--- config.mk ---
export PLATFORM = asap7
export DESIGN_NAME = timer_unit
export DESIGN_NICKNAME = d
export VERILOG_FILES = /design/src/rtl/timer_unit.sv
export SDC_FILE = /design/constraint.sdc
export NUM_CORES = 1
export LEC_CHECK = 0
export BUFFER_PORTS_ARGS = -buffer_cell BUFx3_ASAP7_75t_R
export CAP_MARGIN = 30
export CORE_AREA = 3 3 18.5 18.7
export CORNER = TC
export DETAILED_ROUTE_END_ITERATION = 8
export DIE_AREA = 0 0 21.5 21.7
export GPL_TIMING_DRIVEN = 0
export PLACE_DENSITY = 0.83
export SYNTH_ARGS = -nofsm -noshare
export SYNTH_HDL_FRONTEND = slang
export SYNTH_SLANG_ARGS = --single-unit
--- constraint.sdc ---
# times in ps, capacitances in fF
create_clock -name clk -period 500 [get_ports clk]
set_input_delay 100 -clock clk [delete_from_list [all_inputs] [get_ports clk]]
set_output_delay 100 -clock clk [all_outputs]
set_load 5 [all_outputs]
--- src/rtl/timer_unit.sv ---
// Prescaled up-counter with auto-reload, shadowed PSC/ARR, update-event pulse
// and sticky interrupt flag.
//
// state  | meaning
// -------+--------------------------------------------------------------
// S_IDLE | paused; cnt/pc held, register writes go straight to active
// S_RUN  | counting; register writes land in preload until the next wrap
module timer_unit #(
  parameter int CNT_W = 32,
  parameter int PSC_W = 16
) (
  input  logic             clk,
  input  logic             reset,
  input  logic             timer_en,
  input  logic             psc_we,
  input  logic             arr_we,
  input  logic [31:0]      wdata,
  input  logic             irq_clr,
  output logic [CNT_W-1:0] cnt_q,
  output logic [PSC_W-1:0] psc_q,
  output logic [CNT_W-1:0] arr_q,
  output logic             running,
  output logic             uev,
  output logic             irq
);

  typedef enum logic {S_IDLE, S_RUN} state_t;

  state_t           state_q;
  logic [PSC_W-1:0] pc_q, pc_d;
  logic [PSC_W-1:0] psc_act_q, psc_act_d, psc_pre_d;
  logic [CNT_W-1:0] arr_act_q, arr_act_d, arr_pre_d;
  logic [CNT_W-1:0] cnt_d;
  logic             eval, tick, wrap;
  logic             uev_q, irq_q;

  assign running = (state_q == S_RUN);
  assign uev     = uev_q;
  assign irq     = irq_q;

  always_comb begin
    // The edge that drops timer_en evaluates no tick, so pausing never loses phase.
    eval = (state_q == S_RUN) && timer_en;
    tick = eval && (pc_q >= psc_act_q);
    wrap = tick && (cnt_q >= arr_act_q);

    pc_d = pc_q;
    if (eval) pc_d = tick ? '0 : pc_q + PSC_W'(1);

    cnt_d = cnt_q;
    if (tick) cnt_d = wrap ? '0 : cnt_q + CNT_W'(1);

    psc_pre_d = psc_we ? wdata[PSC_W-1:0] : psc_q;
    arr_pre_d = arr_we ? wdata[CNT_W-1:0] : arr_q;

    // A write coinciding with a wrap reaches active through the preload mux.
    psc_act_d = psc_act_q;
    if (wrap) psc_act_d = psc_pre_d;
    else if ((state_q == S_IDLE) && psc_we) psc_act_d = wdata[PSC_W-1:0];

    arr_act_d = arr_act_q;
    if (wrap) arr_act_d = arr_pre_d;
    else if ((state_q == S_IDLE) && arr_we) arr_act_d = wdata[CNT_W-1:0];
  end

  always_ff @(posedge clk) begin
    if (reset) begin
      state_q   <= S_IDLE;
      pc_q      <= '0;
      cnt_q     <= '0;
      psc_q     <= '0;
      psc_act_q <= '0;
      arr_q     <= '1;
      arr_act_q <= '1;
      uev_q     <= 1'b0;
      irq_q     <= 1'b0;
    end else begin
      case (state_q)
        S_IDLE:  if (timer_en)  state_q <= S_RUN;
        S_RUN:   if (!timer_en) state_q <= S_IDLE;
        default: state_q <= S_IDLE;
      endcase
      pc_q      <= pc_d;
      cnt_q     <= cnt_d;
      psc_q     <= psc_pre_d;
      arr_q     <= arr_pre_d;
      psc_act_q <= psc_act_d;
      arr_act_q <= arr_act_d;
      uev_q     <= wrap;
      if (wrap)         irq_q <= 1'b1;
      else if (irq_clr) irq_q <= 1'b0;
    end
  end

endmodule

--- asap7_excerpts/config.mk ---
# Some lines of asap7/config.mk
# The design's config.mk overrides what is set with ?=.
export DONT_USE_CELLS          = *x1p*_ASAP7* *xp*_ASAP7*
export DONT_USE_CELLS          += SDF* ICG*
export IO_PLACER_H             ?= M4
export IO_PLACER_V             ?= M5
export PLACE_DENSITY ?= 0.60
export MIN_ROUTING_LAYER       ?= M2
export MIN_CLK_ROUTING_LAYER   ?= M4
export MAX_ROUTING_LAYER       ?= M7
--- asap7_excerpts/tech.lef ---
# Some lines of asap7/lef/asap7_tech_1x_201209.lef
LAYER M2
  TYPE ROUTING ;
  DIRECTION HORIZONTAL ;
  WIDTH 0.018 ;
  PITCH 0.045 0.036 ;
END M2
LAYER M3
  TYPE ROUTING ;
  DIRECTION VERTICAL ;
  PITCH 0.036 ;
  WIDTH 0.018 ;
END M3
LAYER M4
  TYPE ROUTING ;
  DIRECTION HORIZONTAL ;
  PITCH 0.048 ;
  WIDTH 0.024 ;
END M4
LAYER M5
  TYPE ROUTING ;
  DIRECTION VERTICAL ;
  PITCH 0.048 ;
  WIDTH 0.024 ;
END M5
LAYER M6
  TYPE ROUTING ;
  DIRECTION HORIZONTAL ;
  PITCH 0.064 ;
  WIDTH 0.032 ;
END M6
LAYER M7
  TYPE ROUTING ;
  DIRECTION VERTICAL ;
  PITCH 0.064 ;
  WIDTH 0.032 ;
  TYPE ROUTING ;
  DIRECTION VERTICAL ;
END M7
# Some lines of asap7/lef/asap7sc7p5t_28_R_1x_220121a.lef
SITE asap7sc7p5t
  CLASS CORE ;
  SIZE 0.054 BY 0.270 ;
END asap7sc7p5t
--- asap7_excerpts/setRC.tcl ---
# Some lines of asap7/setRC.tcl
# kohm/um and fF/um, for estimates until the routed wires are extracted.
set_layer_rc -layer M2 -resistance 4.62311E-02 -capacitance 1.84542E-01
set_layer_rc -layer M3 -resistance 3.63251E-02 -capacitance 1.53955E-01
set_layer_rc -layer M4 -resistance 2.03083E-02 -capacitance 1.89434E-01
set_layer_rc -layer M5 -resistance 1.93005E-02 -capacitance 1.71593E-01
set_layer_rc -layer M6 -resistance 1.18619E-02 -capacitance 1.76146E-01
set_layer_rc -layer M7 -resistance 1.25311E-02 -capacitance 1.47030E-01
set_wire_rc -signal -resistance 3.23151E-02 -capacitance 1.73323E-01
set_wire_rc -clock -resistance 5.13971E-02 -capacitance 1.44549E-01
--- asap7_excerpts/cells.lib ---
/* Parts of the Liberty data used for synthesis and timing (excerpt, values as in the source). It
   holds, for a selection of cell families, the type with the most instances after synthesis of the
   first run. It also covers part of the worst setup path after synthesis of the first run. Delay
   tables are given for some arcs of that path. Further tables are examples, with their first few
   index points only. Units and nominal conditions, the same in each file, are given once. Other
   cells, attributes and tables are omitted. */
/* asap7/lib/NLDM/asap7sc7p5t_INVBUF_RVT_TT_nldm_220122.lib.gz */
library (asap7sc7p5t_INVBUF_RVT_TT_nldm_211120) {
  delay_model : table_lookup;
  capacitive_load_unit (1,ff);
  leakage_power_unit : "1pW";
  time_unit : "1ps";
  voltage_unit : "1V";
  nom_temperature : 25;
  nom_voltage : 0.7;
  operating_conditions (PVT_0P7V_25C) {
    process : 1;
    temperature : 25;
    voltage : 0.7;
  }
  cell (INVx1_ASAP7_75t_R) {
    area : 0.04374;
    leakage_power () {
      value : 51.1588;
    }
    pin (Y) {
      direction : output;
      function : "!A";
    }
    pin (A) {
      direction : input;
      capacitance : 0.619928;
    }
  }
}
/* asap7/lib/NLDM/asap7sc7p5t_SEQ_RVT_TT_nldm_220123.lib */
library (asap7sc7p5t_SEQ_RVT_TT_nldm_220123) {
  power_lut_template (passive_power_template_7x1) {
    variable_1 : input_transition_time;
  }
  cell (DFFHQNx1_ASAP7_75t_R) {
    area : 0.2916;
    leakage_power () {
      value : 229.737;
    }
    pin (QN) {
      direction : output;
      function : "IQN";
    }
    pin (CLK) {
      direction : input;
      capacitance : 0.474736;
      internal_power () {
        when : "(!D * !QN)";
        fall_power (passive_power_template_7x1) {
          index_1 ("5, 10, 20");
          values ( \
            "0.573837, 0.570405, 0.564506" \
          );
        }
      }
    }
    pin (D) {
      direction : input;
      capacitance : 0.558822;
    }
    ff (IQN,IQNN) {
      clocked_on : "CLK";
      next_state : "!D";
    }
  }
}
/* asap7/lib/NLDM/asap7sc7p5t_SIMPLE_RVT_TT_nldm_211120.lib.gz */
library (asap7sc7p5t_SIMPLE_RVT_TT_nldm_211120) {
  lu_table_template (delay_template_7x7_x1) {
    variable_1 : input_net_transition;
    variable_2 : total_output_net_capacitance;
  }
  power_lut_template (power_template_7x7_x1) {
    variable_1 : input_transition_time;
    variable_2 : total_output_net_capacitance;
  }
  cell (AND2x2_ASAP7_75t_R) {
    area : 0.08748;
    leakage_power () {
      value : 149.786;
    }
    pin (Y) {
      direction : output;
      function : "(A * B)";
      internal_power () {
        related_pin : "B";
        rise_power (power_template_7x7_x1) {
          index_1 ("5, 10");
          index_2 ("1.44, 2.88, 5.76");
          values ( \
            "0.175097, 0.183024, 0.191141", \
            "0.171715, 0.179555, 0.187858" \
          );
        }
      }
    }
    pin (A) {
      direction : input;
      capacitance : 0.483326;
    }
    pin (B) {
      direction : input;
      capacitance : 0.526322;
    }
  }
  cell (AND2x4_ASAP7_75t_R) {
    area : 0.1458;
    pin (Y) {
      direction : output;
      function : "(A * B)";
      timing () {
        related_pin : "B";
        timing_sense : positive_unate;
        timing_type : combinational;
        cell_fall (delay_template_7x7_x1) {
          index_1 ("5, 10, 20, 40, 80, 160, 320");
          index_2 ("2.88, 5.76, 11.52, 23.04, 46.08, 92.16, 184.32");
          values ( \
            "18.3162, 21.3482, 26.6195, 36.3017, 55.1706, 92.8013, 167.824", \
            "19.9531, 23.0185, 28.2811, 37.9827, 56.8738, 94.4759, 169.524", \
            "23.5853, 26.6441, 31.7598, 41.4438, 60.4536, 98.0235, 173.079", \
            "29.9107, 33.0329, 38.357, 48.0821, 66.9339, 104.49, 179.53", \
            "38.7101, 42.114, 47.6299, 57.5061, 76.3985, 113.999, 188.973", \
            "51.1006, 54.7865, 60.7765, 70.838, 89.8479, 127.557, 202.445", \
            "68.4431, 72.7594, 79.2852, 89.8106, 108.917, 146.392, 221.453" \
          );
        }
      }
    }
    pin (A) {
      direction : input;
      capacitance : 1.02282;
    }
    pin (B) {
      direction : input;
      capacitance : 0.986417;
    }
  }
  cell (NAND2x1_ASAP7_75t_R) {
    area : 0.08748;
    leakage_power () {
      value : 91.2355;
    }
    pin (Y) {
      direction : output;
      function : "(!A) + (!B)";
    }
    pin (A) {
      direction : input;
      capacitance : 0.990183;
    }
    pin (B) {
      direction : input;
      capacitance : 0.990331;
    }
  }
  cell (NOR2x1_ASAP7_75t_R) {
    area : 0.08748;
    leakage_power () {
      value : 82.0628;
    }
    pin (Y) {
      direction : output;
      function : "(!A * !B)";
    }
    pin (A) {
      direction : input;
      capacitance : 1.00136;
    }
    pin (B) {
      direction : input;
      capacitance : 1.01718;
    }
  }
  cell (OR5x1_ASAP7_75t_R) {
    area : 0.11664;
    pin (Y) {
      direction : output;
      function : "(A) + (B) + (C) + (D) + (E)";
      timing () {
        related_pin : "E";
        timing_sense : positive_unate;
        timing_type : combinational;
        cell_fall (delay_template_7x7_x1) {
          index_1 ("5, 10, 20, 40, 80, 160, 320");
          index_2 ("0.72, 1.44, 2.88, 5.76, 11.52, 23.04, 46.08");
          values ( \
            "45.4282, 49.9858, 57.2298, 69.0952, 89.6148, 127.793, 202.651", \
            "46.5301, 51.051, 58.3369, 70.1981, 90.7104, 128.885, 203.747", \
            "48.4148, 52.9409, 60.2208, 72.0801, 92.6114, 130.787, 205.631", \
            "51.6454, 56.1852, 63.4548, 75.3126, 95.836, 134.026, 208.878", \
            "56.4926, 61.1164, 68.4875, 80.4544, 101.062, 139.182, 214.048", \
            "62.7173, 67.5539, 75.1443, 87.3886, 108.389, 146.953, 221.826", \
            "71.0968, 76.2651, 84.3625, 97.1768, 118.579, 157.382, 232.573" \
          );
        }
      }
    }
    pin (A) {
      direction : input;
      capacitance : 0.516661;
    }
    pin (B) {
      direction : input;
      capacitance : 0.469667;
    }
    pin (C) {
      direction : input;
      capacitance : 0.468006;
    }
    pin (D) {
      direction : input;
      capacitance : 0.468636;
    }
    pin (E) {
      direction : input;
      capacitance : 0.505944;
    }
  }
}
; ---- The excerpt's cells in the synthesized netlist of the first run
[synth_cell_usage]
columns = cell_type, count, area_um2
row1 = DFFHQNx1, 147, 42.865
row2 = INVx1, 121, 5.293
row3 = AND2x2, 71, 6.211
row4 = NAND2x1, 58, 5.074
row5 = NOR2x1, 53, 4.636
row6 = OR5x1, 11, 1.283
row7 = AND2x4, 1, 0.146
row8 = other types (34), 453, 51.715
row9 = all cells, 915, 117.223

; ---- Worst setup path after synthesis of the first run, arc by arc
; No wires, ideal clock.
[synth_launch]
path_type = input to register
input_arrival_ps = 100.0
[synth_path_arcs]
columns = cell_type, arc, edges, in_slew_ps, load_cap_fF, arc_delay_ps, t_out_ps
row1 = INVx1, A -> Y, rise -> fall, 0.0, 1.02, 5.3, 105.3
row2 = OR5x1, D -> Y, fall -> fall, 7.9, 0.63, 44.8, 150.1
row3 = BUFx3, A -> Y, fall -> fall, 15.5, 4.66, 24.9, 175.0
row4 = OR5x1, D -> Y, fall -> fall, 15.2, 3.11, 59.6, 234.6
row5 = OR5x1, E -> Y, fall -> fall, 33.2, 2.05, 58.2, 292.7
row6 = OR2x2, B -> Y, fall -> fall, 26.1, 2.52, 31.7, 324.5
row7 = NOR2x1, B -> Y, fall -> rise, 15.3, 1.48, 14.5, 339.0
row8 = XNOR2x2, B -> Y, rise -> fall, 22.2, 0.99, 37.5, 376.5
row9 = AND2x4, B -> Y, fall -> fall, 10.8, 0.56, 17.8, 394.3
[synth_path_end]
arrival_ps = 394.3
t_required_ps = 494.9
path_slack_ps = 100.6

==> results.yml, run 1 <==
route:
  viasPerCell: 7.53
  route.m4.wl_microns: 330
  routedWlPerCell_microns: 2.45
  route.detailed.drc: 0
  wl_m3_mm: 1.46
  wl_m2_microns: 984
  drt_iter0_drc: 248
  dr.pass1.iters: 4
  wl_mm: 2.90
  vias: 8897
  antenna_left: 0
timing:
  timing.hold.ws_ps: 37.1
  period_share: 0.843
  fmax_mhz: 2370
  worst_slack_ps: 78.7
  slew_violations: 0
  tightest_slew_ps: 78.9
  max_slew_margin: 0.753
  grt_setup_unrepaired: "false"
  finalHoldViolations: 0
  finClkSkew_ps: 6.93
  layout_min_cycle_time_ps: 421
  setup_viol_count_final: 0
  fin_setup_tns_ps: 0
placed_design:
  place_hpwl_mm: 2.29
  dp_slack_ps: 67.5
  gp_congestion: 0.566
  numPortBuffers: 120
worst_setup_path:
  startpoint: "pc_q[14]"
  cp-end-kind: "flip-flop"
  critPathMostFrequentCell: "BUFx6f"
  critPathKind: "flip-flop to flip-flop"
  r2r_start: "pc_q[14]"
  cp.required_ps: 570
  worst_path_max_delay_cell: "DFFHQNx1"
  cp_max_fo: 10
  crit_family: "simple AND/OR/NAND/NOR gates"
  critical_path_buf_inv_count: 2
  worstPathCellList: "XOR2x2 -> OR4x1 -> OR5x1 -> OAI22x1 -> OR2x2 -> BUFx6f -> AOI22x1 -> BUFx6f -> AOI221x1"
  crit_path_start_kind: "flip-flop"
  slowest_delay_ps: 70
  crit_arrival_ps: 491
logic_synthesis:
  synth_warnings: 1
  synthCells: 915
  synthXorXnorAreaFrac: 0.0465
  async_flop_share: 0
  synth_compound_area_frac: 0.247
  netlist_area_sq_um: 117
  yosys.area_share.adder: 0.00448
  synth_comb_area_leader: "simple AND/OR/NAND/NOR gates"
  seq_area_frac_synth: 0.366
  syn-num-nets: 953
  ys_types: 41
  syn_avg_cell_area_sq_um: 0.128
  yosys_most_used_dff: "DFFHQNx1"
  synthSimpleGateAreaFrac: 0.248
  synthMostInstantiatedCell: "DFFHQNx1"
  yosys.area.top_type: "DFFHQNx1"
  synth_seq_cells: 147
  synth.top_cells.by_count: "147 x DFFHQNx1, 121 x INVx1, 71 x AND2x2"
  synth_top_area_share: 0.366
  synthTopCellsByArea: "DFFHQNx1 37%, AND2x2 5.3%, OA211x2 5.2%, INVx1 4.5%, NAND2x1 4.3%"
grt:
  grt_pass1_wl_mm: 4.38
  grt_overflow: 0
  grt_util_all_layers: 0.0728
  grt_pass1_vias: 8182
  grt_max_degree: 17
cts:
  clk_pin_slew_ps: 16
  cts_tree: "done"
  ctsHoldBuffers: 0
  cts_buffers: 17
  cts.sinks: 147
  cts_max_level: 4
  postCtsSetupBuffers: 0
  clk_latency_ps: 87
  cts-root-buf: "BUFx4"
  clockBufferDepth: 2
  cts.repair.resized: 0
pwr:
  p_sw_frac: 0.254
  p_leak_uw: 0.129
  p_int_uw: 666
  peakVddDrop_uv: 2540
  finalPower_uw: 893
  p_per_area_nw_per_um2: 6510
  switchingPower_uw: 226
  clock_power_share: 0.433
  pwr-share-comb: 0.137
  pwr-share-seq: 0.430
floorplan:
  die-area_sq_um: 467
  num_rows: 57
  dieWidth_microns: 21.5
  core_sq_um: 238
  fp.dieH_microns: 21.7
  start_util: 0.493
  boundaryPins: 121
layout:
  drive_above_1_share: 0.420
  nNetsFinal: 1092
  final_util: 0.577
  nFillCells: 1198
  diodes: 0
  area_delta_synth_final_pct: 17.1
min_path:
  hold_class: "primary input to flip-flop"
  hp-start: "timer_en"
run_status:
  status: "finished clean"
job:
  maxCapViolations: 0
## final cells by class
class / count / area (sq um) / area share
buffer: 54 / 4.59 / 0.0335
clock buffer: 26 / 5.64 / 0.0411
clock inverter: 6 / 0.539 / 0.00393
inverter: 129 / 5.77 / 0.0421
multi-input combinational: 585 / 64.0 / 0.466
sequential: 147 / 42.9 / 0.312
tap: 114 / 3.32 / 0.0242
timing repair buffer: 120 / 10.5 / 0.0765
## layout by cell type (no fill, tap or decap), drive strengths merged, types with 24 or more instances in the layout
master,n
DFFHQN,147
AND3,26
BUF,200
NOR2,53
AND2,72
XNOR2,25
OR2,24
OA211,52
OR3,48
NAND2,58
INV,135
OA21,35
AO21,38
## power by group through the flow
stage	clock, uW	combinational [uW]	sequential (uW)
floorplan	0	91.5	391
global placement	0	122	394
detailed placement	0	123	394
CTS	388	123	384
global route	398	128	384
finish	387	123	384
## logic make-up (layout without fill, tap and decap cells)
logic type | after synthesis | count (layout)
and+or+nand+nor | 315 | 315
DFF | 147 | 147
xor gates and xnor gates | 34 | 34
buffers and inverters | 183 | 335
adders and majority gates | 4 | 4
AOI/OAI and AO/OA | 232 | 232
## per-stage QoR
stage               instance area, sq um  cells
global route                         137   1181
detailed placement                   131   1149
floorplan                            117    915
finish                               137   1181
CTS                                  137   1181
global placement                     131   1149
## sequential cells by signal, indices dropped and copies added, names as in the netlist
register / flops
psc_q: 16
irq: 1
cnt_q: 32
uev: 1
pc_q: 16
arr_q: 32
psc_act_q: 16
arr_act_q: 32
running: 1
## worst register-to-register path, stage delays in order, from the launching register on
cell	delay [ps]
DFFHQNx1	70
XOR2x2	35
OR4x1	44
OR5x1	59
OAI22x1	46
OR2x2	38
BUFx6f	22
AOI22x1	35
BUFx6f	36
AOI221x1	22
## worst paths after layout
path,endpoint,slack (ps),cells past startpoint
setup / recovery,psc_act_q[2],79,9
hold / removal,running,37,2
setup reg to reg,psc_act_q[2],79,9
hold reg to reg,psc_act_q[0],61,1
## per-layer routing
metal | up-vias | GRT usage | part of all wire
M1 | 3414 | - | -
M5 | 0 | 0.0234 | 0.042
M3 | 538 | 0.153 | 0.50
M6 | 0 | 0 | 0
M2 | 4820 | 0.145 | 0.34
M4 | 125 | 0.0314 | 0.11
M7 | - | 0 | 0
No activity file was read; power rests on OpenSTA's default activity.
==> inputs of run 2 (changes only) <==
- PLACE_DENSITY: 0.83 -> 0.86
- clock period: 500 -> 345 ps (I/O delays scaled with it)
==> run 2 against run 1 <==
  * The flow now finishes with violations (negative setup slack)
  * Core utilization rose by 3.9 points
  * Clock skew down 0.79 ps
  * Wire length grew 7.8%
  * Sequential share of layout area decreased by 1.9 points
  * Design area grew 6.7%
  * Non-clock buffer count increased by 69
  * Cell count rose by 5.9%
  * Hold slack got worse by 31 ps
  * Die area did not move
  * Critical path depth unchanged
  * First-iteration DRC count up 4.4%
  * Critical path type unchanged
  * Largest cell class unchanged
  * Largest power group unchanged
==> results.yml, run 2 (synthesis results as in run 1) <==
run_status:
  status: "complete, but fails checks"
  violations: "negative setup slack"
pwr:
  peakVddDrop_uv: 5440
  pwr-share-comb: 0.143
  finalPower_uw: 1340
  p_leak_uw: 0.149
  clock_power_share: 0.442
  p_int_uw: 1000
  p_per_area_nw_per_um2: 9150
  pwr-share-seq: 0.414
  switchingPower_uw: 334
  p_sw_frac: 0.250
cts:
  clockBufferDepth: 2
  clk_pin_slew_ps: 16
  cts_max_level: 4
  cts_tree: "done"
  cts-root-buf: "BUFx4"
  cts_buffers: 17
  clk_latency_ps: 86
  ctsHoldBuffers: 0
  cts.sinks: 147
grt:
  grt_max_degree: 17
  grt_pass1_vias: 8343
  grt_pass1_wl_mm: 4.55
  grt_overflow: 0
  grt_util_all_layers: 0.0762
placed_design:
  place_hpwl_mm: 2.30
  gp_congestion: 0.552
  dp.cells: 1149
  numPortBuffers: 120
layout:
  fin_cells: 1251
  final_common_cell: "BUFx3"
  diodes: 0
  area_delta_synth_final_pct: 24.9
  mostFrequentLayoutCells: "183 x BUFx3, 145 x DFFHQNx1, 118 x INVx1"
  final_util: 0.616
  nFillCells: 1045
  top_regs: "arr_act_q (32), arr_q (32), cnt_q (32)"
  drive_above_1_share: 0.466
  nNetsFinal: 1162
route:
  route.m4.wl_microns: 394
  drt_iter0_drc: 259
  wl_m3_mm: 1.58
  wl_m2_mm: 1.01
  wl_mm: 3.13
  routedWlPerCell_microns: 2.50
  vias: 9397
  route.detailed.drc: 0
  dr.pass1.iters: 4
  antenna_left: 0
  viasPerCell: 7.51
floorplan:
  fp.dieH_microns: 21.7
  die-area_sq_um: 467
  boundaryPins: 121
  start_util: 0.493
  dieWidth_microns: 21.5
  num_rows: 57
  core_sq_um: 238
worst_setup_path:
  crit_arrival_ps: 463
  slowest_delay_ps: 64
  cp.required_ps: 423
  cp-end-kind: "flip-flop"
  cp_max_fo: 7
  crit_path_start_kind: "flip-flop"
  worst_path_max_delay_cell: "DFFHQNx1"
  critPathMostFrequentCell: "OR5x1"
  critPathKind: "flip-flop to flip-flop"
  worstPathCellList: "XOR2x2 -> AO221x1 -> OR5x1 -> BUFx3 -> NOR3x2 -> NOR2x1 -> BUFx6f -> OR5x1 -> OA211x2"
timing:
  slew_violations: 0
  period_share: 1.12
  layout_min_cycle_time_ps: 385
  fmax_mhz: 2600
  tightest_slew_ps: 72.2
  setup_viol_count_final: 83
  max_slew_margin: 0.774
  finalHoldViolations: 0
  finClkSkew_ps: 6.13
  worst_slack_ps: -39.8
  grt_setup_unrepaired: "true"
job:
  maxCapViolations: 0
min_path:
  hold_class: "primary input to flip-flop"
-- run 2: timing repair --
action / 4_1_cts / 5_1_grt
gates cloned: 5 / 4
pin swaps: 33 / 44
setup buffers: 44 / 21
resized for setup: 41 / 17
endpoints found under the setup margin: 93 / 94
-- run 2: power groups by stage --
stage               registers, uW  clock network (uW)  logic, uW
finish                        555                 592        192
global route                  556                 608        199
CTS                           555                 591        189
detailed placement            571                   0        178
global placement              571                   0        177
floorplan                     567                   0        133
-- run 2: critical path: cells and delay by family (launching register included) --
family | cells | cell delay [ps]
DFF | 1 | 64
xor gates and xnor gates | 1 | 33
buffers and inverters | 2 | 55
and+or+nand+nor | 4 | 150
AOI/OAI and AO/OA | 2 | 73
-- run 2: final timing paths --
path	slack (ps)	from	depth (start not counted)	end
setup / recovery	-40	psc_act_q[10]	9	cnt_q[25]
setup reg to reg	-40	psc_act_q[10]	9	cnt_q[25]
hold reg to reg	62	psc_q[11]	1	psc_q[11]
hold / removal	6	timer_en	2	running
-- run 2: layout make-up --
class	count	area, sq um	share of cell area
inverters	129	5.82	0.0397
flip-flops and latches	147	42.9	0.293
repair buffers	192	17.7	0.121
multi-input cells	586	64.5	0.441
plain buffers	51	5.54	0.0378
clock buffers	28	6.15	0.0420
clock inverters	4	0.423	0.00289
well taps	114	3.32	0.0227
-- run 2: through the flow --
| stage | setup TNS [ps] | instance area [sq um] | hold slack (ps) | worst slack, ps |
|---|---|---|---|---|
| floorplan | -2103 | 118 | 57.4 | -32.7 |
| global placement | -4113 | 131 | 60.4 | -63.2 |
| detailed placement | -4578 | 131 | 61.0 | -70.9 |
| CTS | -2327 | 144 | 4.76 | -36.4 |
| global route | -3029 | 146 | 1.90 | -45.7 |
| finish | -2459 | 146 | 6.14 | -39.8 |
-- run 2: layer usage --
layer | vias to the layer above | global-route usage
M7 | - | 0
M6 | 2 | 0
M5 | 2 | 0.0239
M4 | 104 | 0.0282
M3 | 676 | 0.160
M2 | 5059 | 0.156
M1 | 3554 | -
